### src/rtl/sub_pkg.sv
// Shared types and elaboration helpers for the digit-serial subtractor.
package sub_pkg;

   typedef enum logic [1:0] {
      IDLE = 2'd0,
      RUN  = 2'd1,
      DONE = 2'd2
   } state_e;

   function automatic int n_digits(input int width, input int digit_w);
      return width / digit_w;
   endfunction

   function automatic int cnt_width(input int n);
      return (n <= 1) ? 1 : $clog2(n);
   endfunction

   function automatic bit digit_w_ok(input int width, input int digit_w);
      return (digit_w > 0) && (digit_w <= width) && ((width % digit_w) == 0);
   endfunction

endpackage

### src/rtl/sub_digit.sv
// Combinational W-bit borrow-ripple subtractor: {bout,d} = x - y - bin.
module sub_digit #(
   parameter int W = 4
) (
   input  logic [W-1:0] x,
   input  logic [W-1:0] y,
   input  logic         bin,
   output logic [W-1:0] d,
   output logic         bout
);

   logic [W:0] bc;

   assign bc[0] = bin;

   for (genvar gi = 0; gi < W; gi++) begin : g_bit
      assign d[gi]      = x[gi] ^ y[gi] ^ bc[gi];
      // Borrow when x<y, or when x==y and a borrow is already pending.
      assign bc[gi + 1] = (~x[gi] & y[gi]) | (~(x[gi] ^ y[gi]) & bc[gi]);
   end

   assign bout = bc[W];

endmodule

### src/rtl/serial_subtractor32.sv
// Digit-serial y = a - b with borrow-out, one operation in flight behind valid/ready.
// Define SUB_OVF_EN to add the registered signed-overflow output ovf.
module serial_subtractor32
   import sub_pkg::*;
#(
   parameter int WIDTH   = 32,
   parameter int DIGIT_W = 4
) (
   input  logic             clk,
   input  logic             rst_n,
   input  logic             in_valid,
   output logic             in_ready,
   input  logic [WIDTH-1:0] a,
   input  logic [WIDTH-1:0] b,
   output logic             out_valid,
   input  logic             out_ready,
   output logic [WIDTH-1:0] y,
   output logic             b_out
`ifdef SUB_OVF_EN
   ,
   output logic             ovf
`endif
);

   localparam int N_DIGITS = n_digits(WIDTH, DIGIT_W);
   localparam int CNT_W    = cnt_width(N_DIGITS);
   localparam logic [CNT_W-1:0] LAST_CNT = CNT_W'(N_DIGITS - 1);

   if (!digit_w_ok(WIDTH, DIGIT_W)) begin : g_bad_digit_w
      $error("serial_subtractor32: WIDTH must be a multiple of DIGIT_W");
   end

   state_e             state_q, state_d;
   logic [CNT_W-1:0]   cnt_q, cnt_d;
   logic [WIDTH-1:0]   a_sh_q, a_sh_d;
   logic [WIDTH-1:0]   b_sh_q, b_sh_d;
   logic [WIDTH-1:0]   y_q, y_d;
   logic               borrow_q, borrow_d;
   logic               b_out_q, b_out_d;
   logic [DIGIT_W-1:0] dig;
   logic               dig_bout;
   logic [WIDTH-1:0]   full_result;
   logic               accept;
   logic               last_digit;

   assign accept     = (state_q == IDLE) && in_valid;
   assign last_digit = (state_q == RUN) && (cnt_q == LAST_CNT);

   sub_digit #(.W(DIGIT_W)) u_digit (
      .x    (a_sh_q[DIGIT_W-1:0]),
      .y    (b_sh_q[DIGIT_W-1:0]),
      .bin  (borrow_q),
      .d    (dig),
      .bout (dig_bout)
   );

   // Only the digits already produced need storage; the current digit completes the word.
   if (N_DIGITS == 1) begin : g_single
      assign full_result = dig;
   end else begin : g_multi
      logic [WIDTH-DIGIT_W-1:0] res_q, res_d;

      assign full_result = {dig, res_q};

      always_comb begin
         res_d = res_q;
         if (state_q == RUN) begin
            res_d = full_result[WIDTH-1:DIGIT_W];
         end
      end

      always_ff @(posedge clk or negedge rst_n) begin
         if (!rst_n) begin
            res_q <= '0;
         end else begin
            res_q <= res_d;
         end
      end
   end

   always_comb begin
      state_d  = state_q;
      cnt_d    = cnt_q;
      a_sh_d   = a_sh_q;
      b_sh_d   = b_sh_q;
      borrow_d = borrow_q;
      y_d      = y_q;
      b_out_d  = b_out_q;
      case (state_q)
         IDLE: begin
            if (accept) begin
               state_d  = RUN;
               a_sh_d   = a;
               b_sh_d   = b;
               cnt_d    = '0;
               borrow_d = 1'b0;
            end
         end
         RUN: begin
            a_sh_d   = a_sh_q >> DIGIT_W;
            b_sh_d   = b_sh_q >> DIGIT_W;
            borrow_d = dig_bout;
            cnt_d    = cnt_q + 1'b1;
            if (last_digit) begin
               state_d = DONE;
               y_d     = full_result;
               b_out_d = dig_bout;
            end
         end
         DONE: begin
            if (out_ready) begin
               state_d = IDLE;
            end
         end
         default: state_d = IDLE;
      endcase
   end

   always_ff @(posedge clk or negedge rst_n) begin
      if (!rst_n) begin
         state_q  <= IDLE;
         cnt_q    <= '0;
         a_sh_q   <= '0;
         b_sh_q   <= '0;
         y_q      <= '0;
         borrow_q <= 1'b0;
         b_out_q  <= 1'b0;
      end else begin
         state_q  <= state_d;
         cnt_q    <= cnt_d;
         a_sh_q   <= a_sh_d;
         b_sh_q   <= b_sh_d;
         y_q      <= y_d;
         borrow_q <= borrow_d;
         b_out_q  <= b_out_d;
      end
   end

`ifdef SUB_OVF_EN
   // Sign bits are shifted out of the operand registers, so keep them aside.
   logic a_msb_q, a_msb_d;
   logic b_msb_q, b_msb_d;
   logic ovf_q, ovf_d;

   always_comb begin
      a_msb_d = a_msb_q;
      b_msb_d = b_msb_q;
      ovf_d   = ovf_q;
      if (accept) begin
         a_msb_d = a[WIDTH-1];
         b_msb_d = b[WIDTH-1];
      end
      if (last_digit) begin
         ovf_d = (a_msb_q != b_msb_q) && (full_result[WIDTH-1] != a_msb_q);
      end
   end

   always_ff @(posedge clk or negedge rst_n) begin
      if (!rst_n) begin
         a_msb_q <= 1'b0;
         b_msb_q <= 1'b0;
         ovf_q   <= 1'b0;
      end else begin
         a_msb_q <= a_msb_d;
         b_msb_q <= b_msb_d;
         ovf_q   <= ovf_d;
      end
   end

   assign ovf = ovf_q;
`endif

   assign in_ready  = (state_q == IDLE);
   assign out_valid = (state_q == DONE);
   assign y         = y_q;
   assign b_out     = b_out_q;

endmodule

### config.mk
export PLATFORM = asap7
export DESIGN_NAME = serial_subtractor32
export DESIGN_NICKNAME = d
export VERILOG_FILES = /design/src/rtl/sub_pkg.sv /design/src/rtl/sub_digit.sv /design/src/rtl/serial_subtractor32.sv
export SDC_FILE = /design/constraint.sdc
export NUM_CORES = 1
export LEC_CHECK = 0
export BUFFER_PORTS_ARGS = -buffer_cell BUFx2_ASAP7_75t_R
export CAP_MARGIN = 20
export CORE_ASPECT_RATIO = 1.4
export CORE_MARGIN = 1.5
export CORE_UTILIZATION = 30
export CORNER = BC
export CTS_BUF_LIST = BUFx4_ASAP7_75t_R BUFx8_ASAP7_75t_R
export DETAILED_ROUTE_END_ITERATION = 8
export PLACE_DENSITY = 0.57
export SYNTH_ARGS = -nofsm -noshare
export SYNTH_HDL_FRONTEND = slang
export SYNTH_SLANG_ARGS = --single-unit
### constraint.sdc
# times in ps, capacitances in fF
create_clock -name clk -period 280 [get_ports clk]
set_clock_uncertainty 15 [all_clocks]
set_input_delay 84 -clock clk [delete_from_list [all_inputs] [get_ports clk]]
set_output_delay 84 -clock clk [all_outputs]
set_load 2 [all_outputs]
### asap7_excerpts/config.mk
# Some lines of asap7/config.mk
# A value set with ?= is a default, which the design's own settings replace.
export DONT_USE_CELLS          = *x1p*_ASAP7* *xp*_ASAP7*
export DONT_USE_CELLS          += SDF* ICG*
export IO_PLACER_H             ?= M4
export IO_PLACER_V             ?= M5
export PLACE_DENSITY ?= 0.60
export MIN_ROUTING_LAYER       ?= M2
export MIN_CLK_ROUTING_LAYER   ?= M4
export MAX_ROUTING_LAYER       ?= M7
### asap7_excerpts/tech.lef
# Some lines of asap7/lef/asap7_tech_1x_201209.lef
LAYER M1
  TYPE ROUTING ;
  DIRECTION VERTICAL ;
  PITCH 0.036 ;
  WIDTH 0.018 ;
END M1
LAYER M2
  TYPE ROUTING ;
  DIRECTION HORIZONTAL ;
  WIDTH 0.018 ;
  PITCH 0.045 0.036 ;
END M2
LAYER M3
  TYPE ROUTING ;
  DIRECTION VERTICAL ;
  PITCH 0.036 ;
  WIDTH 0.018 ;
END M3
LAYER M4
  TYPE ROUTING ;
  DIRECTION HORIZONTAL ;
  PITCH 0.048 ;
  WIDTH 0.024 ;
END M4
LAYER M5
  TYPE ROUTING ;
  DIRECTION VERTICAL ;
  PITCH 0.048 ;
  WIDTH 0.024 ;
END M5
LAYER M6
  TYPE ROUTING ;
  DIRECTION HORIZONTAL ;
  PITCH 0.064 ;
  WIDTH 0.032 ;
END M6
LAYER M7
  TYPE ROUTING ;
  DIRECTION VERTICAL ;
  PITCH 0.064 ;
  WIDTH 0.032 ;
  TYPE ROUTING ;
  DIRECTION VERTICAL ;
END M7
# Some lines of asap7/lef/asap7sc7p5t_28_R_1x_220121a.lef
SITE asap7sc7p5t
  CLASS CORE ;
  SIZE 0.054 BY 0.270 ;
END asap7sc7p5t
### asap7_excerpts/setRC.tcl
# Some lines of asap7/setRC.tcl
# Resistance in kohm and capacitance in fF, per um of wire. Final timing uses extracted values instead.
set_layer_rc -layer M2 -resistance 4.62311E-02 -capacitance 1.84542E-01
set_layer_rc -layer M3 -resistance 3.63251E-02 -capacitance 1.53955E-01
set_layer_rc -layer M4 -resistance 2.03083E-02 -capacitance 1.89434E-01
set_layer_rc -layer M5 -resistance 1.93005E-02 -capacitance 1.71593E-01
set_layer_rc -layer M6 -resistance 1.18619E-02 -capacitance 1.76146E-01
set_layer_rc -layer M7 -resistance 1.25311E-02 -capacitance 1.47030E-01
set_wire_rc -signal -resistance 3.23151E-02 -capacitance 1.73323E-01
set_wire_rc -clock -resistance 5.13971E-02 -capacitance 1.44549E-01
### asap7_excerpts/cells.lib
/* An excerpt, not the whole library; the values are those that the flow read. Cells: for some kinds
   of gate, the type with the most total area after synthesis of run 1. Some cells of the worst
   setup path after synthesis of run 1 are included. Delay tables are given for some arcs of that
   path. Of an arc's conditions, only those that set its delay on the path are kept. Units and
   nominal conditions, the same in each file, are given once. Other cells, attributes and tables are
   omitted. */
/* asap7/lib/NLDM/asap7sc7p5t_AO_RVT_FF_nldm_211120.lib.gz */
library (asap7sc7p5t_AO_RVT_FF_nldm_211120) {
  delay_model : table_lookup;
  capacitive_load_unit (1,ff);
  leakage_power_unit : "1pW";
  time_unit : "1ps";
  voltage_unit : "1V";
  nom_temperature : 0;
  nom_voltage : 0.77;
  operating_conditions (PVT_0P77V_0C) {
    process : 1;
    temperature : 0;
    voltage : 0.77;
  }
  cell (AOI21x1_ASAP7_75t_R) {
    area : 0.11664;
    leakage_power () {
      value : 80.7926;
    }
    pin (Y) {
      direction : output;
      function : "(!A1 * !B) + (!A2 * !B)";
      max_capacitance : 23.04;
    }
    pin (A1) {
      direction : input;
      capacitance : 1.23979;
    }
    pin (A2) {
      direction : input;
      capacitance : 1.08977;
    }
    pin (B) {
      direction : input;
      capacitance : 1.24162;
    }
  }
}
/* asap7/lib/NLDM/asap7sc7p5t_INVBUF_RVT_FF_nldm_220122.lib.gz */
library (asap7sc7p5t_INVBUF_RVT_FF_nldm_211120) {
  lu_table_template (delay_template_7x7_x1) {
    variable_1 : input_net_transition;
    variable_2 : total_output_net_capacitance;
  }
  cell (INVx1_ASAP7_75t_R) {
    area : 0.04374;
    pin (Y) {
      direction : output;
      function : "!A";
      max_capacitance : 46.08;
      timing () {
        related_pin : "A";
        timing_sense : negative_unate;
        timing_type : combinational;
        cell_fall (delay_template_7x7_x1) {
          index_1 ("5, 10, 20, 40, 80, 160, 320");
          index_2 ("0.72, 1.44, 2.88, 5.76, 11.52, 23.04, 46.08");
          values ( \
            "4.69356, 6.37879, 9.72935, 16.3992, 29.7051, 56.2699, 109.458", \
            "5.91043, 7.93671, 11.3697, 17.9746, 31.2557, 57.8164, 110.967", \
            "7.4414, 10.1602, 14.3589, 21.2492, 34.4354, 61.0358, 114.182", \
            "9.35102, 13.0167, 18.6943, 27.2499, 40.9069, 67.4718, 120.526", \
            "11.6061, 16.525, 24.021, 35.6269, 53.035, 80.1167, 133.667", \
            "14.0438, 20.6049, 30.6629, 45.8437, 69.4384, 104.651, 159.314", \
            "15.9662, 24.7547, 38.2493, 58.9832, 90.5531, 137.12, 207.424" \
          );
        }
      }
    }
    pin (A) {
      direction : input;
      capacitance : 0.683716;
    }
  }
}
/* asap7/lib/NLDM/asap7sc7p5t_OA_RVT_FF_nldm_211120.lib.gz */
library (asap7sc7p5t_OA_RVT_FF_nldm_211120) {
  cell (OA211x2_ASAP7_75t_R) {
    area : 0.11664;
    leakage_power () {
      value : 109.87;
    }
    pin (Y) {
      direction : output;
      function : "(A1 * B * C) + (A2 * B * C)";
      max_capacitance : 92.16;
    }
    pin (A1) {
      direction : input;
      capacitance : 0.541166;
    }
    pin (A2) {
      direction : input;
      capacitance : 0.570419;
    }
    pin (B) {
      direction : input;
      capacitance : 0.437017;
    }
    pin (C) {
      direction : input;
      capacitance : 0.447261;
    }
  }
}
/* asap7/lib/NLDM/asap7sc7p5t_SIMPLE_RVT_FF_nldm_211120.lib.gz */
library (asap7sc7p5t_SIMPLE_RVT_FF_nldm_250407) {
  lu_table_template (delay_template_7x7) {
    variable_1 : input_net_transition;
    variable_2 : total_output_net_capacitance;
  }
  cell (AND2x2_ASAP7_75t_R) {
    area : 0.08748;
    pin (Y) {
      direction : output;
      function : "(A * B)";
      max_capacitance : 92.16;
      timing () {
        related_pin : "A";
        timing_sense : positive_unate;
        timing_type : combinational;
        cell_fall (delay_template_7x7) {
          index_1 ("5, 10, 20, 40, 80, 160, 320");
          index_2 ("1.44, 2.88, 5.76, 11.52, 23.04, 46.08, 92.16");
          values ( \
            "14.7889, 17.0451, 20.8803, 27.86, 41.3652, 68.1907, 121.715", \
            "16.4898, 18.7461, 22.5859, 29.5735, 43.0813, 69.8785, 123.438", \
            "19.8157, 22.0731, 25.917, 32.9184, 46.4411, 73.2667, 126.787", \
            "25.0816, 27.4386, 31.3662, 38.4146, 51.9648, 78.7589, 132.277", \
            "32.54, 35.0937, 39.1746, 46.3279, 59.9448, 86.7175, 140.217", \
            "43.3031, 46.1448, 50.5439, 57.8752, 71.442, 98.2539, 151.8", \
            "59.4116, 62.6412, 67.507, 75.2738, 89.032, 115.719, 169.205" \
          );
        }
      }
    }
    pin (A) {
      direction : input;
      capacitance : 0.565527;
    }
    pin (B) {
      direction : input;
      capacitance : 0.577011;
    }
  }
  cell (FAx1_ASAP7_75t_R) {
    area : 0.20412;
    pin (CON) {
      direction : output;
      function : "(!A * !B) + (!A * !CI) + (!B * !CI)";
      max_capacitance : 46.08;
      timing () {
        related_pin : "B";
        timing_sense : negative_unate;
        timing_type : combinational;
        when : "(!A * CI)";
        cell_rise (delay_template_7x7) {
          index_1 ("5, 10, 20, 40, 80, 160, 320");
          index_2 ("0.72, 1.44, 2.88, 5.76, 11.52, 23.04, 46.08");
          values ( \
            "14.9759, 18.8182, 26.2972, 41.0202, 70.279, 128.663, 245.347", \
            "16.3148, 20.2073, 27.7432, 42.5337, 71.8352, 130.242, 246.927", \
            "19.2649, 23.1567, 30.7468, 45.6211, 74.9843, 133.427, 250.156", \
            "24.4961, 29.095, 36.9912, 51.918, 81.3386, 139.82, 256.619", \
            "31.6941, 37.6216, 47.7828, 64.6741, 94.174, 152.795, 269.568", \
            "41.9526, 49.5705, 62.6041, 84.5851, 119.745, 178.89, 295.66", \
            "57.4258, 66.7997, 83.5005, 111.883, 157.553, 229.452, 348.176" \
          );
        }
      }
    }
    pin (SN) {
      direction : output;
      function : "(A * B * !CI) + (A * !B * CI) + (!A * B * CI) + (!A * !B * !CI)";
      max_capacitance : 46.08;
    }
    pin (A) {
      direction : input;
      capacitance : 2.04328;
    }
    pin (B) {
      direction : input;
      capacitance : 2.24198;
    }
    pin (CI) {
      direction : input;
      capacitance : 1.65129;
    }
  }
}
/* asap7/lib/NLDM/asap7sc7p5t_SEQ_RVT_FF_nldm_220123.lib */
library (asap7sc7p5t_SEQ_RVT_FF_nldm_220123) {
  cell (DFFASRHQNx1_ASAP7_75t_R) {
    area : 0.37908;
    leakage_power () {
      value : 190.671;
    }
    pin (QN) {
      direction : output;
      function : "IQN";
      max_capacitance : 46.08;
    }
    pin (CLK) {
      direction : input;
      capacitance : 0.503152;
    }
    pin (D) {
      direction : input;
      capacitance : 0.623429;
    }
    pin (RESETN) {
      direction : input;
      capacitance : 0.802909;
    }
    pin (SETN) {
      direction : input;
      capacitance : 1.16446;
    }
    ff (IQN,IQNN) {
      clear : "!SETN";
      clocked_on : "CLK";
      next_state : "!D";
      preset : "!RESETN";
    }
  }
}
**Cells and area after synthesis of run 1, for the excerpt's cell types**

Cells by type:

| library cell | count | area (um^2) |
|---|---|---|
| DFFASRHQNx1 | 131 | 49.659 |
| AOI21x1 | 79 | 9.215 |
| OA211x2 | 55 | 6.415 |
| INVx1 | 108 | 4.724 |
| FAx1 | 4 | 0.816 |
| AND2x2 | 6 | 0.525 |
| types not in the excerpt (21) | 229 | 21.097 |
| total | 612 | 92.452 |

**Worst setup path after synthesis of run 1, arc by arc**

No wires, ideal clock.

- Path kind: register -> register
- Launch clock arrival: 0.0 ps

Arcs:

| library cell | timing arc | edges | slew at the input (ps) | fanout | load (fF) | cell delay (ps) | arrival at the output (ps) |
|---|---|---|---|---|---|---|---|
| DFFASRHQNx1 | CLK to QN | rise to rise | 0.0 | 2 | 1.91 | 40.8 | 40.8 |
| INVx1 | A to Y | rise to fall | 21.4 | 1 | 2.24 | 12.7 | 53.6 |
| FAx1 | B to CON | fall to rise | 15.8 | 1 | 0.68 | 17.8 | 71.4 |
| INVx1 | A to Y | rise to fall | 27.1 | 1 | 1.65 | 11.9 | 83.3 |
| FAx1 | CI to CON | fall to rise | 14.5 | 1 | 0.68 | 16.1 | 99.4 |
| INVx1 | A to Y | rise to fall | 27.0 | 1 | 1.65 | 11.9 | 111.2 |
| FAx1 | CI to CON | fall to rise | 14.5 | 1 | 0.68 | 16.1 | 127.3 |
| INVx1 | A to Y | rise to fall | 27.1 | 1 | 1.65 | 11.9 | 139.2 |
| FAx1 | CI to CON | fall to rise | 14.5 | 2 | 2.33 | 24.9 | 164.1 |
| FAx1 | CON to SN | rise to fall | 43.6 | 2 | 1.17 | 16.7 | 180.8 |
| AND2x2 | A to Y | fall to fall | 28.1 | 1 | 0.63 | 20.7 | 201.4 |
| AO21x1 | B to Y | fall to fall | 6.0 | 1 | 0.62 | 14.9 | 216.3 |

- Data arrival time: 216.3 ps
- Required time: 259.6 ps
- Slack: 43.3 ps

==> results of run 1 <==
[worst paths after layout]
path,end,startpoint,slack [ps]
min reg2reg,a_sh_q[8],a_sh_q[8],24
max in group asynchronous,b_sh_q[6],rst_n,170
min,y[23],rst_n,14
min in group clk,a_sh_q[8],a_sh_q[8],24
max,in_ready,state_q[1],9
max reg2reg,y[31],b_sh_q[0],26
[worst max-delay path: cells and delay by family, from the launching register on]
kind                   cells  cell delay, ps
DFF                        1              56
buffers and inverters      1              21
and+or+nand+nor            1              33
[synth_stat cells]
master	instances	area, um2
AO32x1	8	0.933
BUFx3	18	1.57
OR4x1	2	0.204
AOI21x1	79	9.21
AND3x1	25	2.19
BUFx6f	3	0.437
OA21x2	32	3.27
NAND2x1	30	2.62
INVx2	1	0.0583
OA211x2	55	6.42
OR3x1	55	4.81
DFFASRHQNx1	131	49.7
INVx1	108	4.72
AO21x1	12	1.05
OAI22x1	1	0.146
BUFx12f	1	0.262
NOR2x2	1	0.146
AND2x2	6	0.525
NOR2x1	5	0.437
FAx1	4	0.816
AND2x4	2	0.292
BUFx2	25	1.82
TIEHIx1	1	0.0437
OR2x2	1	0.0875
OAI21x1	4	0.467
AO21x2	1	0.102
NAND2x2	1	0.146
[final cells by class]
cell class                 count  share of cell area
clock buffer                  18              0.0275
clock inverter                13             0.00911
inverter                     109              0.0427
multi-input combinational    324               0.302
sequential                   131               0.443
tap                          152              0.0396
tie                          131              0.0512
timing repair buffer         119              0.0840
[sequential cells by signal (all words and copies together), names as in the netlist]
register and count:
a_sh_q 32, b_sh_q 32, y 32, g_multi.res_q 28
cnt_q 3, state_q 2, b_out 1, borrow_q 1
[power by group through the flow]
stage	logic, mW	clock network [mW]	registers, mW
after CTS	1.91	0.615	1.52
after global placement	1.89	0	1.53
final	1.89	0.604	1.52
after global routing	1.99	0.638	1.54
after detailed placement	1.90	0	1.53
after floorplan	1.69	0	1.49
[kinds of logic (layout without fill, tap and decap cells)]
logic type / count (synthesis) / count (layout) / share of synthesized area
AOI/OAI and AO/OA: 192 / 192 / 0.234
buffers and inverters: 156 / 259 / 0.0960
DFF: 131 / 131 / 0.537
and+or+nand+nor: 128 / 128 / 0.124
adders and majority gates: 4 / 4 / 0.00883
other: 1 / 131 / 0.000473
[routing by layer]
layer,vias up,part of all wire,global-route usage
M7,-,0,0
M6,0,0,0
M5,0,0.031,0.0171
M4,60,0.070,0.0219
M3,290,0.49,0.115
M2,3556,0.41,0.130
M1,2340,-,-
[metrics by stage]
step | instance area [um2] | hold slack (ps) | cells
detailed placement | 108 | 23.8 | 966
global placement | 108 | 23.5 | 966
floorplan | 98.1 | 22.2 | 742
global route | 112 | 10.1 | 997
CTS | 112 | 12.8 | 997
finish | 112 | 13.8 | 997
==> results.toml, run 1 <==
[run_status]
outcome = "finished, final reports clean"

[cts]
cts_tree = "done"
htree_levels = 4
cts_buffers = 17
cts_sinks = 131
clk_pin_slew_worst_paths_ps = 14
ctsHoldBuffers = 0
postCtsSetupBuffers = 0
clkLatencyLatePin_ps = 59
ctsLongestPathBuffers = 2
cts_resized = 0
cts_root_buffer = "BUFx4"

[worst_setup_path]
crit_required_ps = 181
path_cells = "AND2x2 -> BUFx2"
critPathMaxStageDelay_ps = 56
startpoint_type = "flip-flop"
cp_data_arrival_time_ps = 172
crit_fanout = 9
reg2reg_depth = 10
slowest_stage = "DFFASRHQNx1"
worstSetupPathType = "reg -> out"
cp-end-kind = "primary output"

[die]
dieArea_um2 = 424
dieHeight_um = 23.8
rows = 76
initial_core_util = 0.305
core_um2 = 304
ios = 103
die_w_um = 17.8

[logic_synthesis]
seq_area_frac_synth = 0.537
avgSynthCellArea_um2 = 0.151
syn_area_um2 = 92.5
synthCells = 612
yosys_warnings = 1
ys_seq_elements = 131
ys_types = 27

[detailed_routing]
m4_length_um = 140
vias = 6246
m2_length_um = 820
dr_wl_m3_um = 990
routedWlPerCell_um = 2.02
route.detailed.drc = 0
drt_iter0_drc = 192
antenna_left = 0
viasPerCell = 6.26
wirelength_um = 2010
dr.pass1.iters = 3

[final_layout]
area.growth.synth_to_final_pct = 21.1
multi_input_comb_area_um2 = 33.9
drive_above_1_share = 0.296
n_antenna_cell = 0
final_nets = 905
utilization = 0.369
final_cell_mix = "131 x DFFASRHQNx1, 131 x TIEHIx1, 108 x INVx1, 101 x BUFx2, 79 x AOI21x1"
nFillCells = 1537
regArea_um2 = 49.7

[power_and_ir_drop]
power.internal_mw = 2.48
clock_power_share = 0.151
p_total_mw = 4.01
cellPowerDensity_nw_per_um2 = 35800
seqPwrFrac = 0.378
power_frac_comb = 0.471
switching_share = 0.380
p_leak_nw = 49.8
switchingPower_mw = 1.52
vdd_drop_max_v = 0.00677

[sta]
tightest_slew_ps = 129
finalMaxSlewViolations = 0
timing.setup.tns_ps = 0
period_share = 0.968
setup_violations = 0
layout_min_cycle_time_ps = 271
max_clock_freq_mhz = 3690
slew_headroom = 0.597
rsz0062_at_grt = "no"
hold_viol_final = 0
fin_ws_ps = 8.85

[placement]
portBuffers = 102
dpl.hpwl_um = 1400
dp_slack_ps = 28.2
routabilityCongestion = 0.538

[grt]
grt_pass1_vias = 5847
grt_max_degree = 65
grt_use_total = 0.0580
overflow = 0
grt_pass1_wl_um = 3140

[run]
cap_violations = 0

[hold_path]
min_path_type = "in -> async"
(Power assumes the default switching activity.)
==> inputs of run 2 (changes only) <==
--- a/config.mk
+++ b/config.mk
@@ -5,7 +5,7 @@
 export SDC_FILE = /design/constraint.sdc
 export NUM_CORES = 1
 export LEC_CHECK = 0
-export BUFFER_PORTS_ARGS = -buffer_cell BUFx2_ASAP7_75t_R
+export BUFFER_PORTS_ARGS = -buffer_cell BUFx4_ASAP7_75t_R
 export CAP_MARGIN = 20
 export CORE_ASPECT_RATIO = 1.4
 export CORE_MARGIN = 1.5
==> run 2 against run 1 <==
Non-clock buffer count down 1. Sequential share of layout area is 1.4 points lower. Die area unchanged. Sequential power about the same. Clock power grew 7.0%.
==> results.toml, run 2 (same netlist as run 1, synthesis figures left out) <==
[run_status]
outcome = "finished, final reports clean"

[worst_setup_path]
timing.rr.end = "y[31]"
cp-end-kind = "primary output"
r2r_setup_slack_ps = 30
startpoint_type = "flip-flop"
slowest_stage = "DFFASRHQNx1"
crit_required_ps = 181
rr_startpoint = "b_sh_q[0]"
path_cells = "AND2x2 -> BUFx4"
crit_fanout = 9
worstSetupPathType = "reg -> out"
startpoint = "state_q[0]"
cp_data_arrival_time_ps = 173
setup.worst_path.end = "in_ready"
reg2reg_depth = 10
critPathMaxStageDelay_ps = 56

[die]
ios = 103
dieArea_um2 = 424
rows = 76
initial_core_util = 0.305
die_w_um = 17.8
dieHeight_um = 23.8
core_um2 = 304

[sta]
max_clock_freq_mhz = 3670
timing.setup.tns_ps = 0
layout_min_cycle_time_ps = 272
fin_ws_ps = 7.84
whs_ps = 23.7
tightest_slew_ps = 124
slew_headroom = 0.612
hold_viol_final = 0
period_share = 0.972
finalMaxSlewViolations = 0
rsz0062_at_grt = "no"
setup_violations = 0

[grt]
overflow = 0
grt_use_total = 0.0578
grt_max_degree = 65
grt_pass1_vias = 5755
grt_pass1_wl_um = 3150

[power_and_ir_drop]
vdd_drop_max_v = 0.00851
p_leak_nw = 54.0
cellPowerDensity_nw_per_um2 = 35600

[final_layout]
final_nets = 904
n_antenna_cell = 0
fin_area_um2 = 116
final_cell_mix = "131 x DFFASRHQNx1, 131 x TIEHIx1, 108 x INVx1, 103 x BUFx4, 79 x AOI21x1"
drive_above_1_share = 0.296
area.growth.synth_to_final_pct = 25.2

[cts]
cts_resized = 0
cts_sinks = 131
htree_levels = 4
ctsLongestPathBuffers = 2
postCtsSetupBuffers = 0
cts_buffers = 17
ctsHoldBuffers = 0
cts_tree = "done"
clkLatencyLatePin_ps = 59
cts_root_buffer = "BUFx4"
clk_pin_slew_worst_paths_ps = 13

[run]
cap_violations = 0

[placement]
portBuffers = 102
dp_slack_ps = 32.1
dpl_cell_area_um2 = 111
dpl.hpwl_um = 1390
routabilityCongestion = 0.532

[detailed_routing]
route.detailed.drc = 0
viasPerCell = 6.33
drt_iter0_drc = 171
wirelength_um = 1980
vias = 6308
antenna_left = 0
routedWlPerCell_um = 1.99
dr.pass1.iters = 4

[hold_path]
min_path_type = "reg -> reg"
==> run 2: cell types whose count changed in the layout (fill, tap and decap cells not counted), sizes merged <==
cell,change
INV,-3
BUF,+2
CKINVDC,+1
==> run 2: how the worst min path moves through the flow <==
| stage | startpoint | to | slack [ps] | depth (start not counted) |
|---|---|---|---|---|
| global placement | a_sh_q[7] | a_sh_q[7] | 24 | 1 |
| detailed placement | a_sh_q[8] | a_sh_q[8] | 24 | 1 |
| floorplan | a_sh_q[10] | a_sh_q[10] | 22 | 1 |
| CTS | rst_n | y[22] | 23 | 1 |
| finish | a_sh_q[9] | a_sh_q[9] | 24 | 1 |
| global route | rst_n | y[22] | 19 | 1 |
==> run 2: metrics by stage <==
step / utilization / total power, mW / cells
3_5_place_dp: 0.366 / 3.51 / 965
6_report: 0.381 / 4.12 / 997
3_3_place_gp: 0.366 / 3.50 / 965
4_1_cts: 0.381 / 4.16 / 997
5_1_grt: 0.381 / 4.29 / 997
2_1_floorplan: - / 3.18 / 742
==> run 2: where the power goes <==
group,leakage [nW],internal [mW],switching (mW)
Combinational,34.7,1.01,0.946
Sequential,15.5,1.24,0.277
Clock,3.77,0.353,0.293
Total,54.0,2.60,1.52
==> run 2: layer usage <==
metal	GRT usage	routed length, um	share of wire
M5	0.0172	69	0.035
M4	0.0214	170	0.086
M6	0	0	0
M2	0.134	770	0.39
M7	0	0	0
M3	0.111	974	0.49
==> run 2: worst max-delay path: cells and delay by family (launching register included) <==
family / cells / cell delay (ps)
DFF: 1 / 56
buffers and inverters: 1 / 25
and+or+nand+nor: 1 / 32
==> run 2: area by class of cell <==
cell class	instances	area (um2)
flip-flops and latches	131	49.7
fillers	1579	188
repair buffers	118	12.6
tie cells	131	5.73
well taps	152	4.43
inverters	109	4.78
clock inverters	11	1.11
clock buffers	21	3.60
multi-input cells	324	33.9
